### config.mk
export PLATFORM = asap7
export DESIGN_NAME = mood_stimulus_controller
export DESIGN_NICKNAME = d
export VERILOG_FILES = /design/src/rtl/mood_stimulus_controller.sv
export SDC_FILE = /design/constraint.sdc
export NUM_CORES = 1
export LEC_CHECK = 0
export BUFFER_PORTS_ARGS = -buffer_cell BUFx2_ASAP7_75t_R
export CORE_MARGIN = 0.5
export CORE_UTILIZATION = 60
export CORNER = TC
export CTS_CLUSTER_DIAMETER = 10
export CTS_CLUSTER_SIZE = 14
export DETAILED_ROUTE_END_ITERATION = 6
export GPL_TIMING_DRIVEN = 0
export MAX_ROUTING_LAYER = M5
export PLACE_DENSITY = 0.89
export SLEW_MARGIN = 10
export SYNTH_ARGS = -nofsm -noshare
export SYNTH_HDL_FRONTEND = slang
export SYNTH_SLANG_ARGS = --single-unit
### constraint.sdc
# times in ps, capacitances in fF
create_clock -name clk -period 455 [get_ports clk]
set_input_delay 45.5 -clock clk [delete_from_list [all_inputs] [get_ports clk]]
set_output_delay 45.5 -clock clk [all_outputs]
set_load 2 [all_outputs]
### src/rtl/mood_stimulus_controller.sv
// rtl/mood_stimulus_controller.sv - stimulus-to-pulse burst controller for the stress/pleasure mood counters
//
// Purpose:
//   Turns rising edges on the pet/noise stimulus levels into bounded bursts of
//   inc/dec pulses for the stress and pleasure saturating counters, follows each
//   burst with a refractory hold, and applies a periodic passive drift toward
//   mid-range while idle. The counters' 2-bit range indicators steer the drift.
//
// Optional build macro:
//   MOOD_EVENT_QUEUE_EN - adds a one-deep pending-event slot that captures an
//   event arriving while busy and starts its burst directly out of REFRACT.
//
// Ports:
//   clk                 in   clock
//   rst                 in   synchronous reset, active-high
//   stim_pet            in   pet stimulus level
//   stim_noise          in   noise stimulus level
//   asleep              in   sleep state from sleep_controller
//   fell_asleep         in   one-cycle pulse from sleep_controller
//   stress_indicator    in   [1:0] stress range class (0 low .. 3 high)
//   pleasure_indicator  in   [1:0] pleasure range class
//   stress_inc          out  stress counter increment pulse (registered)
//   stress_dec          out  stress counter decrement pulse (registered)
//   pleasure_inc        out  pleasure counter increment pulse (registered)
//   pleasure_dec        out  pleasure counter decrement pulse (registered)
//   busy                out  high whenever state is not IDLE
//   state               out  [1:0] 0 IDLE, 1 PET_BURST, 2 NOISE_BURST, 3 REFRACT

module mood_stimulus_controller #(
  parameter int BURST_LEN    = 4,
  parameter int REFRACTORY   = 8,
  parameter int DECAY_PERIOD = 16
) (
  input  logic       clk,
  input  logic       rst,
  input  logic       stim_pet,
  input  logic       stim_noise,
  input  logic       asleep,
  input  logic       fell_asleep,
  input  logic [1:0] stress_indicator,
  input  logic [1:0] pleasure_indicator,
  output logic       stress_inc,
  output logic       stress_dec,
  output logic       pleasure_inc,
  output logic       pleasure_dec,
  output logic       busy,
  output logic [1:0] state
);

  typedef enum logic [1:0] {
    ST_IDLE        = 2'd0,
    ST_PET_BURST   = 2'd1,
    ST_NOISE_BURST = 2'd2,
    ST_REFRACT     = 2'd3
  } state_t;

  localparam logic [3:0] BURST_LAST = 4'(BURST_LEN);
  localparam logic [7:0] REFR_LAST  = 8'(REFRACTORY - 1);
  localparam logic [7:0] DECAY_LAST = 8'(DECAY_PERIOD - 1);

  state_t     r_state;
  state_t     w_state_next;
  logic       r_prev_pet;
  logic       r_prev_noise;
  logic [3:0] r_burst_cnt;
  logic [3:0] w_burst_cnt_next;
  logic [7:0] r_refr_cnt;
  logic [7:0] w_refr_cnt_next;
  logic [7:0] r_decay_cnt;
  logic [7:0] w_decay_cnt_next;

  logic       r_stress_inc;
  logic       r_stress_dec;
  logic       r_pleasure_inc;
  logic       r_pleasure_dec;
  logic       w_stress_inc_next;
  logic       w_stress_dec_next;
  logic       w_pleasure_inc_next;
  logic       w_pleasure_dec_next;

  logic       w_ev_pet;
  logic       w_ev_noise;
  logic       w_start_pet;
  logic       w_start_noise;

  assign w_ev_pet   = stim_pet & ~r_prev_pet;
  assign w_ev_noise = stim_noise & ~r_prev_noise;

`ifdef MOOD_EVENT_QUEUE_EN
  logic r_pend_valid;
  logic r_pend_noise;
  logic w_pend_valid_next;
  logic w_pend_noise_next;
  logic w_cap_valid;
  logic w_cap_noise;

  // Pending slot merged with this cycle's events: the first event is kept,
  // a noise event replaces a pending pet, anything else is dropped.
  assign w_cap_valid = r_pend_valid | w_ev_noise | w_ev_pet;
  assign w_cap_noise = w_ev_noise | (r_pend_valid & r_pend_noise);
`endif

  always_comb begin
    w_state_next        = r_state;
    w_burst_cnt_next    = r_burst_cnt;
    w_refr_cnt_next     = r_refr_cnt;
    w_decay_cnt_next    = 8'd0;
    w_stress_inc_next   = 1'b0;
    w_stress_dec_next   = 1'b0;
    w_pleasure_inc_next = 1'b0;
    w_pleasure_dec_next = 1'b0;
    w_start_pet         = 1'b0;
    w_start_noise       = 1'b0;
`ifdef MOOD_EVENT_QUEUE_EN
    w_pend_valid_next   = r_pend_valid;
    w_pend_noise_next   = r_pend_noise;
`endif

    if (fell_asleep) begin
      // Falling asleep overrides everything, including same-cycle events.
      w_state_next     = ST_IDLE;
      w_burst_cnt_next = 4'd0;
      w_refr_cnt_next  = 8'd0;
`ifdef MOOD_EVENT_QUEUE_EN
      w_pend_valid_next = 1'b0;
      w_pend_noise_next = 1'b0;
`endif
    end else begin
      case (r_state)
        ST_IDLE: begin
          if (w_ev_noise) begin
            w_start_noise = 1'b1;
          end else if (w_ev_pet && !asleep) begin
            w_start_pet = 1'b1;
          end else if (r_decay_cnt == DECAY_LAST) begin
            // Drift each mood one step toward mid-range; pleasure is frozen
            // while asleep.
            if (stress_indicator == 2'd3) begin
              w_stress_dec_next = 1'b1;
            end else if (stress_indicator == 2'd0) begin
              w_stress_inc_next = 1'b1;
            end
            if (!asleep) begin
              if (pleasure_indicator == 2'd3) begin
                w_pleasure_dec_next = 1'b1;
              end else if (pleasure_indicator == 2'd0) begin
                w_pleasure_inc_next = 1'b1;
              end
            end
          end else begin
            w_decay_cnt_next = r_decay_cnt + 8'd1;
          end
        end

        ST_PET_BURST, ST_NOISE_BURST: begin
          // r_burst_cnt counts pulses already registered for this burst.
          if (r_burst_cnt == BURST_LAST) begin
            w_state_next     = ST_REFRACT;
            w_burst_cnt_next = 4'd0;
            w_refr_cnt_next  = 8'd0;
          end else begin
            w_burst_cnt_next = r_burst_cnt + 4'd1;
            if (r_state == ST_PET_BURST) begin
              w_pleasure_inc_next = 1'b1;
              w_stress_dec_next   = 1'b1;
            end else begin
              w_stress_inc_next   = 1'b1;
              w_pleasure_dec_next = ~asleep;
            end
          end
`ifdef MOOD_EVENT_QUEUE_EN
          w_pend_valid_next = w_cap_valid;
          w_pend_noise_next = w_cap_noise;
`endif
        end

        ST_REFRACT: begin
          if (r_refr_cnt == REFR_LAST) begin
            w_state_next    = ST_IDLE;
            w_refr_cnt_next = 8'd0;
`ifdef MOOD_EVENT_QUEUE_EN
            // Serve the pending event now, skipping the IDLE cycle. A pet
            // that finds the creature asleep is discarded here.
            if (w_cap_valid) begin
              if (w_cap_noise) begin
                w_start_noise = 1'b1;
              end else if (!asleep) begin
                w_start_pet = 1'b1;
              end
            end
            w_pend_valid_next = 1'b0;
            w_pend_noise_next = 1'b0;
`endif
          end else begin
            w_refr_cnt_next = r_refr_cnt + 8'd1;
`ifdef MOOD_EVENT_QUEUE_EN
            w_pend_valid_next = w_cap_valid;
            w_pend_noise_next = w_cap_noise;
`endif
          end
        end

        default: begin
          w_state_next = ST_IDLE;
        end
      endcase

      // Accepting an event registers the first burst pulse immediately, so
      // it is visible in the cycle right after the event was sampled.
      if (w_start_noise) begin
        w_state_next        = ST_NOISE_BURST;
        w_burst_cnt_next    = 4'd1;
        w_decay_cnt_next    = 8'd0;
        w_stress_inc_next   = 1'b1;
        w_stress_dec_next   = 1'b0;
        w_pleasure_inc_next = 1'b0;
        w_pleasure_dec_next = ~asleep;
      end else if (w_start_pet) begin
        w_state_next        = ST_PET_BURST;
        w_burst_cnt_next    = 4'd1;
        w_decay_cnt_next    = 8'd0;
        w_stress_inc_next   = 1'b0;
        w_stress_dec_next   = 1'b1;
        w_pleasure_inc_next = 1'b1;
        w_pleasure_dec_next = 1'b0;
      end
    end
  end

  always_ff @(posedge clk) begin
    if (rst) begin
      r_state        <= ST_IDLE;
      r_prev_pet     <= 1'b0;
      r_prev_noise   <= 1'b0;
      r_burst_cnt    <= 4'd0;
      r_refr_cnt     <= 8'd0;
      r_decay_cnt    <= 8'd0;
      r_stress_inc   <= 1'b0;
      r_stress_dec   <= 1'b0;
      r_pleasure_inc <= 1'b0;
      r_pleasure_dec <= 1'b0;
`ifdef MOOD_EVENT_QUEUE_EN
      r_pend_valid   <= 1'b0;
      r_pend_noise   <= 1'b0;
`endif
    end else begin
      r_state        <= w_state_next;
      r_prev_pet     <= stim_pet;
      r_prev_noise   <= stim_noise;
      r_burst_cnt    <= w_burst_cnt_next;
      r_refr_cnt     <= w_refr_cnt_next;
      r_decay_cnt    <= w_decay_cnt_next;
      r_stress_inc   <= w_stress_inc_next;
      r_stress_dec   <= w_stress_dec_next;
      r_pleasure_inc <= w_pleasure_inc_next;
      r_pleasure_dec <= w_pleasure_dec_next;
`ifdef MOOD_EVENT_QUEUE_EN
      r_pend_valid   <= w_pend_valid_next;
      r_pend_noise   <= w_pend_noise_next;
`endif
    end
  end

  assign stress_inc   = r_stress_inc;
  assign stress_dec   = r_stress_dec;
  assign pleasure_inc = r_pleasure_inc;
  assign pleasure_dec = r_pleasure_dec;
  assign busy         = (r_state != ST_IDLE);
  assign state        = r_state;

endmodule

## Yosys cells after proc, flatten, opt, wreduce, memory -nomap -nowiden

Index checks and enable logic that the tools add are counted.

- Multiplexer cells: 55
- Reduce and logical (&&, ||, !) cells: 18
- Equality and inequality tests: 13
- Bitwise gates (word level): 6
- Add/sub/neg operators: 3

Operators by type and width:

| operator | number |
|---|---|
| $mux W1 | 42 |
| $add A8 B1 Y8 const B | 2 |
| $mux W8 | 2 |
| $pmux W8 S2 | 1 |
| $eq A2 B2 Y1 const B | 4 |
| $eq A8 B3 Y1 const B | 1 |
| $eq A8 B4 Y1 const B | 1 |
| $mux W2 | 4 |
| $ne A4 B4 Y1 const B | 2 |
| $pmux W1 S2 | 4 |
| $reduce_or A8 Y1 | 1 |
| $logic_not A2 Y1 | 3 |
| $ne A3 B3 Y1 const B | 2 |
| $reduce_and A3 Y1 | 2 |
| $reduce_bool A3 Y1 | 2 |
| $add A4 B1 Y4 const B | 1 |
| $eq A4 B3 Y1 const B | 1 |
| $mux W4 | 1 |
| $not A1 Y1 | 4 |
| $pmux W2 S2 | 1 |
| $reduce_bool A2 Y1 | 2 |
| $reduce_bool A4 Y1 | 1 |
| $reduce_or A2 Y1 | 2 |
| $reduce_or A4 Y1 | 1 |
| 7 further kinds | 8 |

- Output and inout bits: 7
- Flip-flop bits (word level): 28
- Word-level logic and storage cells: 107

## Depth between registers and ports, before layout

Gate-level depths: netlist of run 1.

- Word-level depth: 9
- Depth in mapped cells: 7

## Worst setup path after synthesis of run 1

No wires, ideal clock.

- Kind: flip-flop to flip-flop
- From: register r_state[0] (netlist: state[0])
- To: register r_state[0] (netlist: state[0])
- Path buffers: 0
- Arrival: 234.9 ps
- Cell stages (with the launch flop): 7
- Library setup time: 20.5 ps
- Setup slack: 199.7 ps
- Path through: DFFHQNx1 -> AND2x4 -> INVx4 -> OR5x1 -> AND3x1 -> INVx1 -> AND4x2

- Word-level cells in the longest chain between the ends: 5
- Elaborated cells between the ends (all ways): 16
- Those cells by class: eq/ne (5); mux (6); reduce/logical (5)

Ends and longest elaborated chain:

| item | line | RTL |
|---|---|---|
| from (decl) | 61 | `state_t r_state;` |
| from (signal assigned) | 247 | `r_state <= w_state_next;` |
| $logic_not A2 Y1 | 129 | `case (r_state)` |
| $mux W1 | 129 |  |
| $mux W1 | 119 | `if (fell_asleep) begin` |
| $ne A3 B3 Y1 (no source line) / $reduce_bool A3 Y1 (equally long branches) | n/a |  |
| $reduce_and A3 Y1 (no source line) | n/a |  |

Parallel ways exist; a longest one is shown, timed or not. The select of a mux whose other input is x is not followed.
A chain may end at the register's enable or synchronous reset.

## Worst setup path after layout of run 1

- From: register r_decay_cnt[0]
- To: register r_decay_cnt[7]

- Word-level cells in the longest chain between the ends: 2
- Elaborated cells between the ends (all ways): 3
- Those cells by class: add/sub (1); eq/ne (1); reduce/logical (1)

Ends and longest elaborated chain:

| item | line | RTL |
|---|---|---|
| from (decl) | 69 | `logic [7:0] r_decay_cnt;` |
| from (signal assigned) | 252 | `r_decay_cnt <= w_decay_cnt_next;` |
| branches (longest 2 deep; another with $add A8 B1 Y8) | n/a |  |

Several ways; the timed one is not identified.

==> impl_results.md, run 1 <==
* Sink Count at 28
* Routed wl M4 at 20 um
* Die Y at 6.78 um
* Final GP Congestion at 0.546
* Die W at 6.78 um
* First-pass GRT wire length at 520 um
* Synth warnings at 1
* Reg clk slew, reported paths at 47 ps
* Crit. End Element: flip-flop
* Clock Skews at 5.91 ps
* Post-synthesis cell area at 20.0 sq um
* N_diodes at 0
* # hold bufs at CTS at 0
* Max layer used: M5
* Core Area at 32.5 sq um
* Fraction of layout cells with a size suffix above 1 at 0.306
* Arrival time worst endpoint at 312 ps
* Critical-path top delay cell: DFFHQNx1
* I/O pin count at 17
* Detailed placer's ending HPWL at 243 um
* Post-synthesis cell count at 160
* Fin nets at 191
* Period minus WS final at 270 ps
* Reg2reg start: r_decay_cnt[0]
* Final Util at 0.701
* Setup Crit Path Kind: flip-flop to flip-flop
* LEAKAGE at 20.3 nW
* CP Launch Type: flip-flop
* Number of global-route vias before repair at 1,297
* IR drop worst, VDD at 0.00385 V
* Clock buffer depth at 2
* Total CTS buffers at 3
* Gr usage total at 0.118
* Synth top area share at 0.408
* FF-to-FF End: r_decay_cnt[7]
* Avg WL per Cell at 1.36 um
* Buf/Inv on CP at 0
* Remaining routing DRC violations at 0
* Initial core utilization at 0.617
* PnR worst setup slack at 185 ps
* Drt total wl at 302 um
* Cts repair resizes at 0
* Routed M2 length at 115 um
* GR Overflow Total at 0
* Routed Antenna Nets at 0
* Dpl ws at 187 ps
* Synth top area cells: DFFHQNx1 41%, AND2x2 5.7%, AO21x1 4.8%, INVx1 4.8%, AND3x1 4.4%
* H-tree Lvls at 1
* Layout area overhead at 13.6%
* Worst slew margin at 0.806
* Placed Cells at 218
* Pins Over Slew Limit at 0
* Setup TNS at 0 ps
* Crit path max fanout at 6
* Hold WC Path Type: primary input to flip-flop
* CP delay by family, top: simple AND/OR/NAND/NOR gates
* Multi-input gate area in the final layout at 10.6 sq um
* Detail-routed via count per cell at 6.05
* Worst-Margin Slew at 62.0 ps
* Fill count at 175
* Crit path to: r_decay_cnt[7]
* Largest net degree at the start of global routing at 16
* Req. time, crit path at 497 ps
* Synthesized Nets at 170
* Die area at 45.9 sq um
* Period utilization at 0.593
* Power Total at 0.125 mW
* Maxcap violations at 0
* Status: completed
* Reg2Reg Setup Slack at 185 ps
* I/O Buffers at 16
* TritonCTS clock tree: done
* Final Hold Fails at 0
* Unique masters post-synth at 25
* Stages on the worst setup path at 5
* # rows at 21
* Setup bufs post-CTS at 0
* DR iter-0 viols at 29
* Fmax at 3700 MHz
* CP peak stage delay at 76 ps
* Unrepaired setup endpoints after global routing: no
* Skew-Pair Late Insertion Delay at 52 ps
* Sequential element share of the synthesized area at 0.408
* CTS Root Cell: BUFx2
* Worst r2r path cells at 5
* Flops & latches, synth at 28
* Via Count at 1,344
* M3 Routed Length at 159 um
* Critical-path cell list: OR4x1, OR3x1, OR2x2, XOR2x2, AND2x2
* PD cells at 5500 mW/mm^2
* Pre-Repair DR Iteration Count at 2
* FF/Latch Area at 8.16 sq um
* Yosys top cell by area: DFFHQNx1
* Final std cells w/o fill at 222
* Critical Path Start: r_decay_cnt[0]
* # setup viols final at 0
* Post-Syn Area per Cell at 0.125 sq um
==> cell type report <==
type / instances / share of cell area
inverters: 23 / 0.0462
multi-input cells: 107 / 0.465
flip-flops and latches: 28 / 0.359
plain buffers: 2 / 0.00962
clock buffers: 4 / 0.0147
repair buffers: 16 / 0.0513
well taps: 42 / 0.0538
==> layer usage <==
layer / track usage / vias to the layer above
M1: - / 578
M2: 0.194 / 702
M3: 0.199 / 54
M4: 0.0241 / 10
M5: 0.0240 / 0
M6: - / 0
M7: - / -
==> cell usage after synthesis <==
library cell,number
DFFHQNx1,28
NAND2x1,10
XOR2x2,3
AND2x4,1
XNOR2x2,3
OA211x2,2
BUFx6f,1
INVx1,22
OR4x1,6
OR2x2,3
OA21x2,5
AO21x1,11
OR5x1,1
AND5x1,1
INVx4,1
AND3x1,10
NOR2x1,9
OAI21x1,7
BUFx2,1
AND2x2,13
OR3x1,10
AND4x2,1
AND4x1,6
AND3x2,1
AOI21x1,4
==> registers in the layout (all words and copies together), names as in the netlist <==
signal        count
stress_dec        1
r_prev_pet        1
r_refr_cnt        8
r_prev_noise      1
r_decay_cnt       8
stress_inc        1
pleasure_dec      1
pleasure_inc      1
state             2
r_burst_cnt       4
==> cells in the final DEF (no fill, tap or decap), drive strengths merged <==
| master | count |
|---|---|
| DFFHQN | 28 |
| AND4 | 7 |
| XOR2 | 3 |
| INV | 23 |
| OR3 | 10 |
| OR2 | 3 |
| NOR2 | 9 |
| OA21 | 5 |
| AO21 | 11 |
| AND2 | 14 |
| AND5 | 1 |
| AND3 | 11 |
| OR4 | 6 |
| OAI21 | 7 |
| XNOR2 | 3 |
| NAND2 | 10 |
| AOI21 | 4 |
| BUF | 22 |
| OR5 | 1 |
| OA211 | 2 |
==> through the flow <==
stage / hold WS [ps] / instance area (sq um)
after global placement: 65.8 / 22.4
after floorplan: 52.5 / 20.0
final: 6.06 / 22.7
after detailed placement: 67.1 / 22.4
after CTS: 5.86 / 22.7
after global routing: 3.78 / 22.7
==> how the worst min path moves through the flow <==
stage	startpoint	endpoint	slack, ps	cells after the start
final	stim_pet	r_prev_pet	6	2
after global routing	stim_pet	r_prev_pet	4	2
after CTS	stim_pet	r_prev_pet	6	2
after detailed placement	r_decay_cnt[3]	r_decay_cnt[3]	67	2
after global placement	r_decay_cnt[3]	r_decay_cnt[3]	66	2
after floorplan	stim_noise	r_prev_noise	53	1
==> report_power, final <==
part	internal, mW	switching [mW]	total (mW)
Clock	0.0109	0.0212	0.0320
Sequential	0.0737	0.00118	0.0749
Combinational	0.00914	0.00898	0.0181
Total	0.0937	0.0313	0.125
==> cells by family (layout without fill, tap and decap cells) <==
| group | count (synthesis) | count (layout) | share of synthesized area |
|---|---|---|---|
| AO/OA/AOI/OAI | 29 | 29 | 0.149 |
| XOR/XNOR | 6 | 6 | 0.0481 |
| buffers and inverters | 25 | 45 | 0.0634 |
| flip-flops | 28 | 28 | 0.408 |
| AND/OR/NAND/NOR | 72 | 72 | 0.331 |
Note: power is estimated with default switching activity, not from simulation.
==> run 2: changes to the inputs <==
--- a/config.mk
+++ b/config.mk
@@ -5,16 +5,17 @@
 export SDC_FILE = /design/constraint.sdc
 export NUM_CORES = 1
 export LEC_CHECK = 0
+export ABC_AREA = 1
 export BUFFER_PORTS_ARGS = -buffer_cell BUFx2_ASAP7_75t_R
 export CORE_MARGIN = 0.5
-export CORE_UTILIZATION = 60
+export CORE_UTILIZATION = 53
 export CORNER = TC
 export CTS_CLUSTER_DIAMETER = 10
 export CTS_CLUSTER_SIZE = 14
 export DETAILED_ROUTE_END_ITERATION = 6
 export GPL_TIMING_DRIVEN = 0
 export MAX_ROUTING_LAYER = M5
-export PLACE_DENSITY = 0.89
+export PLACE_DENSITY = 0.83
 export SLEW_MARGIN = 10
 export SYNTH_ARGS = -nofsm -noshare
 export SYNTH_HDL_FRONTEND = slang
==> constraint.sdc (replaced) <==
# times in ps, capacitances in fF
create_clock -name clk -period 230 [get_ports clk]
set_input_delay 23 -clock clk [delete_from_list [all_inputs] [get_ports clk]]
set_output_delay 23 -clock clk [all_outputs]
set_load 2 [all_outputs]
==> impl_results.md, run 2 <==
* N_diodes at 0
* Maxcap violations at 0
* Worst-Margin Slew at 73.3 ps
* Most frequent cells in the layout: 28 x DFFHQNx1, 25 x INVx1, 25 x BUFx2, 22 x NAND2x1, 22 x NOR2x1
* Period minus WS final at 240 ps
* Die area at 56.7 sq um
* Remaining routing DRC violations at 0
* Compound-cell area share of the yosys netlist at 0.166
* Pins Over Slew Limit at 0
* Synth warnings at 1
* Core Area at 42.0 sq um
* Setup Crit Path Kind: flip-flop to flip-flop
* LEAKAGE at 24.9 nW
* Simple-gate share of the synthesized area at 0.383
* Clock buffer depth at 2
* Async SR Flop Fraction at 0
* Fin nets at 239
* PD cells at 9950 mW/mm^2
* Post-synthesis cell count at 184
* Final non-filler cell area at 27.9 sq um
* Detailed placer's ending HPWL at 261 um
* # setup viols final at 8
* Dpl ws at -18.3 ps
* Period utilization at 1.04
* Regs by FF count: r_decay_cnt: 8 flops, r_refr_cnt: 8 flops, r_burst_cnt: 4 flops
* Post-synth top flop: DFFHQNx1
* Gr usage total at 0.102
* CTS Root Cell: BUFx2
* Drt total wl at 331 um
* Routed Antenna Nets at 0
* Worst slew margin at 0.771
* Fmax at 4170 MHz
* Avg WL per Cell at 1.20 um
* Die Y at 7.53 um
* Hold WC Path Type: primary input to flip-flop
* I/O Buffers at 16
* Final Hold Fails at 0
* Die W at 7.53 um
* Routed M2 length at 152 um
* Synth top area share at 0.361
* Initial core utilization at 0.539
* Max layer used: M5
* TritonCTS clock tree: done
* CP Launch Type: flip-flop
* IR drop worst, VDD at 0.00273 V
* M3 Routed Length at 157 um
* Largest net degree at the start of global routing at 17
* Unrepaired setup endpoints after global routing: yes
* DR iter-0 viols at 7
* Crit path max fanout at 7
* Via Count at 1,511
* Layout area overhead at 23.6%
* Skew-Pair Late Insertion Delay at 52 ps
* Sink Count at 28
* Sequential element share of the synthesized area at 0.361
* Fraction of layout cells with a size suffix above 1 at 0.355
* Status: finished, violations left
* Pre-Repair DR Iteration Count at 4
* Synthesized Nets at 194
* Unique masters post-synth at 23
* Reg clk slew, reported paths at 47 ps
* Synth top area cells: DFFHQNx1 36%, NAND2x1 9.3%, NOR2x1 9.3%, AOI21x1 6.2%, INVx1 5.2%
* XOR/XNOR share of the synthesized area at 0.0213
* Main combinational cell family by area after synthesis: simple AND/OR/NAND/NOR gates
* Post-Syn Area per Cell at 0.123 sq um
* Power Total at 0.278 mW
* # rows at 24
* Commonest non-fill, non-tap cell in the layout: DFFHQNx1
* H-tree Lvls at 1
* Yosys top cell by area: DFFHQNx1
* Final GP Congestion at 0.575
* Placed Instance Area at 25.4 sq um
* Top-count cell post-synth: DFFHQNx1
* Violated checks: setup timing
* First-pass GRT wire length at 572 um
* Total CTS buffers at 3
* Clock Skews at 5.06 ps
* I/O pin count at 17
* Routed wl M4 at 15 um
* Arrival time worst endpoint at 281 ps
* Crit. End Element: flip-flop
* Req. time, crit path at 271 ps
* PnR worst setup slack at -9.64 ps
* GR Overflow Total at 0
* Post-synthesis cell area at 22.6 sq um
* Number of global-route vias before repair at 1,438
* Flops & latches, synth at 28
* Adder-Cell Fraction of Synth Area at 0
* Synth cell count leaders: 28 x DFFHQNx1, 27 x INVx1, 24 x NAND2x1, 24 x NOR2x1, 12 x AOI21x1
* Detail-routed via count per cell at 5.47
run 2: changes by cell type after synthesis, sizes merged, moves of 2 or more:
cell and delta:
NOR3 +4, NAND3 +4, INV +8, AND2 -5
OR4 -6, AOI21 +8, OR2 -3, XOR2 -2
NAND2 +18, AND3 -4, AND4 -3, NOR2 +18
AO21 -2, OR3 -6
run 2: metal layers:
metal | vias to the layer above | GRT usage
M3 | 48 | 0.147
M1 | 670 | -
M6 | 0 | -
M7 | - | -
M2 | 785 | 0.197
M5 | 0 | 0.0246
M4 | 8 | 0.0132
run 2: area by class of cell:
| type | count | area [sq um] |
|---|---|---|
| fillers | 204 | 14.0 |
| multi-input cells | 124 | 13.3 |
| flip-flops and latches | 28 | 8.16 |
| repair buffers | 40 | 3.24 |
| inverters | 31 | 1.46 |
| well taps | 48 | 1.40 |
| clock buffers | 3 | 0.219 |
| plain buffers | 1 | 0.146 |
| clock inverters | 1 | 0.0729 |
run 2: where the power goes:
group | internal [mW] | switching, mW | total [mW]
Clock | 0.0155 | 0.0433 | 0.0588
Combinational | 0.0317 | 0.0385 | 0.0702
Sequential | 0.147 | 0.00209 | 0.149
run 2: stage by stage:
stage          std cells   util  hold slack [ps]  TNS, ps
2_1_floorplan        184      -             20.1    -6.01
3_3_place_gp         248  0.606             42.3     -136
3_5_place_dp         248  0.606             42.5     -158
4_1_cts              268  0.646            0.391    -47.8
5_1_grt              276  0.666            0.291     -116
6_report             276  0.666            0.519    -40.8
run 2: logic make-up (layout without fill, tap and decap cells):
logic type,Yosys count,after routing
simple gates,87,87
buf+inv,32,76
compound gates,34,34
xor+xnor,3,3
flops,28,28
run 2: critical path, cell delays in order, from the launching register on:
cell and delay, ps:
DFFHQNx1 75, XNOR2x2 41, INVx3 12, AOI21x1 37
NAND2x1 22, NAND2x1 15, AND3x1 26
run 2: timing repair:
item	CTS	global route
pin swaps	6	11
hold buffers	7	0
endpoints found under the hold margin	4	0
resized for setup	4	2
endpoints found under the setup margin	15	18
setup buffers	9	8
run 2: final timing paths:
check | start | end | slack (ps) | cells after the start
worst max register to register | state[0] | r_refr_cnt[5] | -10 | 6
worst max-delay path | state[0] | r_refr_cnt[5] | -10 | 6
worst min-delay path | pleasure_indicator[1] | pleasure_dec | 0.5 | 4
worst min register to register | r_refr_cnt[1] | r_refr_cnt[1] | 64 | 1
==> run 3: changes to the inputs <==
--- a/config.mk
+++ b/config.mk
@@ -16,6 +16,7 @@
 export GPL_TIMING_DRIVEN = 0
 export MAX_ROUTING_LAYER = M5
 export PLACE_DENSITY = 0.83
+export SKIP_LAST_GASP = 1
 export SLEW_MARGIN = 10
 export SYNTH_ARGS = -nofsm -noshare
 export SYNTH_HDL_FRONTEND = slang
==> impl_results.md, run 3 (synthesized netlist as in run 2, its figures left out) <==
* WHS at 0.817 ps
* Setup Crit Path Kind: flip-flop to flip-flop
* I/O pin count at 17
* Initial core utilization at 0.539
* Reg clk slew, reported paths at 47 ps
* Critical-path top delay cell: DFFHQNx1
* Fmax at 4160 MHz
* # rows at 24
* Final Hold Fails at 0
* Clock buffer depth at 2
* PD cells at 9940 mW/mm^2
* I/O Buffers at 16
* Crit. End Element: flip-flop
* Maxcap violations at 0
* TritonCTS clock tree: done
* Setup TNS at -44.6 ps
* Layout area overhead at 23.5%
* Commonest non-fill, non-tap cell in the layout: DFFHQNx1
* N_diodes at 0
* Detail-routed via count per cell at 5.63
* Core Area at 42.0 sq um
* Skew-Pair Late Insertion Delay at 52 ps
* Clock Skews at 4.99 ps
* Final non-filler cell area at 27.9 sq um
* Fin nets at 239
* Period minus WS final at 241 ps
* Sink Count at 28
* Hold path startpoint: pleasure_indicator[1]
* LEAKAGE at 24.9 nW
* CP Launch Type: flip-flop
* Die W at 7.53 um
* Via Count at 1,554
* Critical Path Start: state[1]
* Final GP Congestion at 0.575
* Total CTS buffers at 3
* Unrepaired setup endpoints after global routing: yes
* Status: finished, violations left
* Crit path max fanout at 5
* IR drop worst, VDD at 0.00280 V
* Die Y at 7.53 um
* Placed Cells at 248
* First-pass GRT wire length at 571 um
* Pins Over Slew Limit at 0
* Fraction of layout cells with a size suffix above 1 at 0.355
* Worst-Margin Slew at 72.7 ps
* Most frequent cells in the layout: 28 x DFFHQNx1, 26 x BUFx2, 25 x INVx1, 22 x NAND2x1, 22 x NOR2x1
* Pre-Repair DR Iteration Count at 2
* Remaining routing DRC violations at 0
* H-tree Lvls at 1
* Die area at 56.7 sq um
* Reg2reg start: state[1]
* Gr usage total at 0.101
* DR iter-0 viols at 15
* CP peak stage delay at 61 ps
* Regs by FF count: r_decay_cnt: 8 flops, r_refr_cnt: 8 flops, r_burst_cnt: 4 flops
* CTS Root Cell: BUFx2
* Avg WL per Cell at 1.22 um
* Critical-path cell list: BUFx6f, XNOR2x2, INVx3, NAND2x1, NOR2x1, NOR2x1, OA21x2
* # setup viols final at 9
* Routed Antenna Nets at 0
* Placed Instance Area at 25.4 sq um
* Drt total wl at 336 um
* Arrival time worst endpoint at 282 ps
* Hold WC Path Type: primary input to flip-flop
* Final std cells w/o fill at 276
* Worst slew margin at 0.773
* Detailed placer's ending HPWL at 261 um
* Violated checks: setup timing
* Req. time, crit path at 272 ps
* CP most frequent cell: NOR2x1
* Power Total at 0.278 mW
* GR Overflow Total at 0
* Largest net degree at the start of global routing at 17
* Period utilization at 1.05
* Number of global-route vias before repair at 1,442
* PnR worst setup slack at -10.6 ps
==> run 3: cell count changes in the layout (fill, tap and decap cells not counted) <==
cell   before  now
BUFx2      25   26
BUFx3      17   16
==> run 3: layout make-up <==
cell class	count	area, sq um
Sequential cell	28	8.16
Timing Repair Buffer	40	3.22
Clock inverter	1	0.0729
Clock buffer	3	0.219
Buffer	1	0.146
Inverter	31	1.46
Tap cell	48	1.40
Fill cell	205	14.1
Multi-Input combinational cell	124	13.3
==> run 3: worst max-delay path, delay by kind of cell, from the launching register on <==
kind	cells	cell delay, ps
AO/OA/AOI/OAI	1	22
XOR/XNOR	1	34
buffers and inverters	2	37
flip-flops	1	61
AND/OR/NAND/NOR	3	74
==> run 3: worst paths after layout <==
path / end / slack [ps] / cells after the start
max: state[0] / -11 / 7
min reg2reg: r_refr_cnt[1] / 64 / 1
min: pleasure_dec / 0.8 / 4
max reg2reg: state[0] / -11 / 7
==> run 3: what timing repair did <==
| action | CTS | global route |
|---|---|---|
| hold endpoints to repair | 4 | 0 |
| hold buffers | 7 | 0 |
| setup endpoints to repair | 15 | 19 |
| resized for setup | 3 | 2 |
| pin swaps | 5 | 13 |
| setup buffers | 9 | 8 |
==> run 3: routing by layer <==
metal	vias to the layer above	track usage	routed length, um
M7	-	-	0
M6	0	-	0
M5	0	0.0246	6
M4	8	0.0132	17
M3	58	0.147	159
M2	818	0.196	154
M1	670	-	-
==> run 3: per-stage QoR <==
step | setup slack [ps] | utilization
2_1_floorplan | -3.12 | -
5_1_grt | -18.7 | 0.665
4_1_cts | -9.50 | 0.645
6_report | -10.6 | 0.665
3_5_place_dp | -18.3 | 0.606
3_3_place_gp | -16.5 | 0.606
==> run 3: power breakdown <==
group	total (mW)	switching, mW	internal [mW]
clock network	0.0587	0.0431	0.0155
logic	0.0702	0.0387	0.0314
registers	0.149	0.00209	0.147
total	0.278	0.0840	0.194
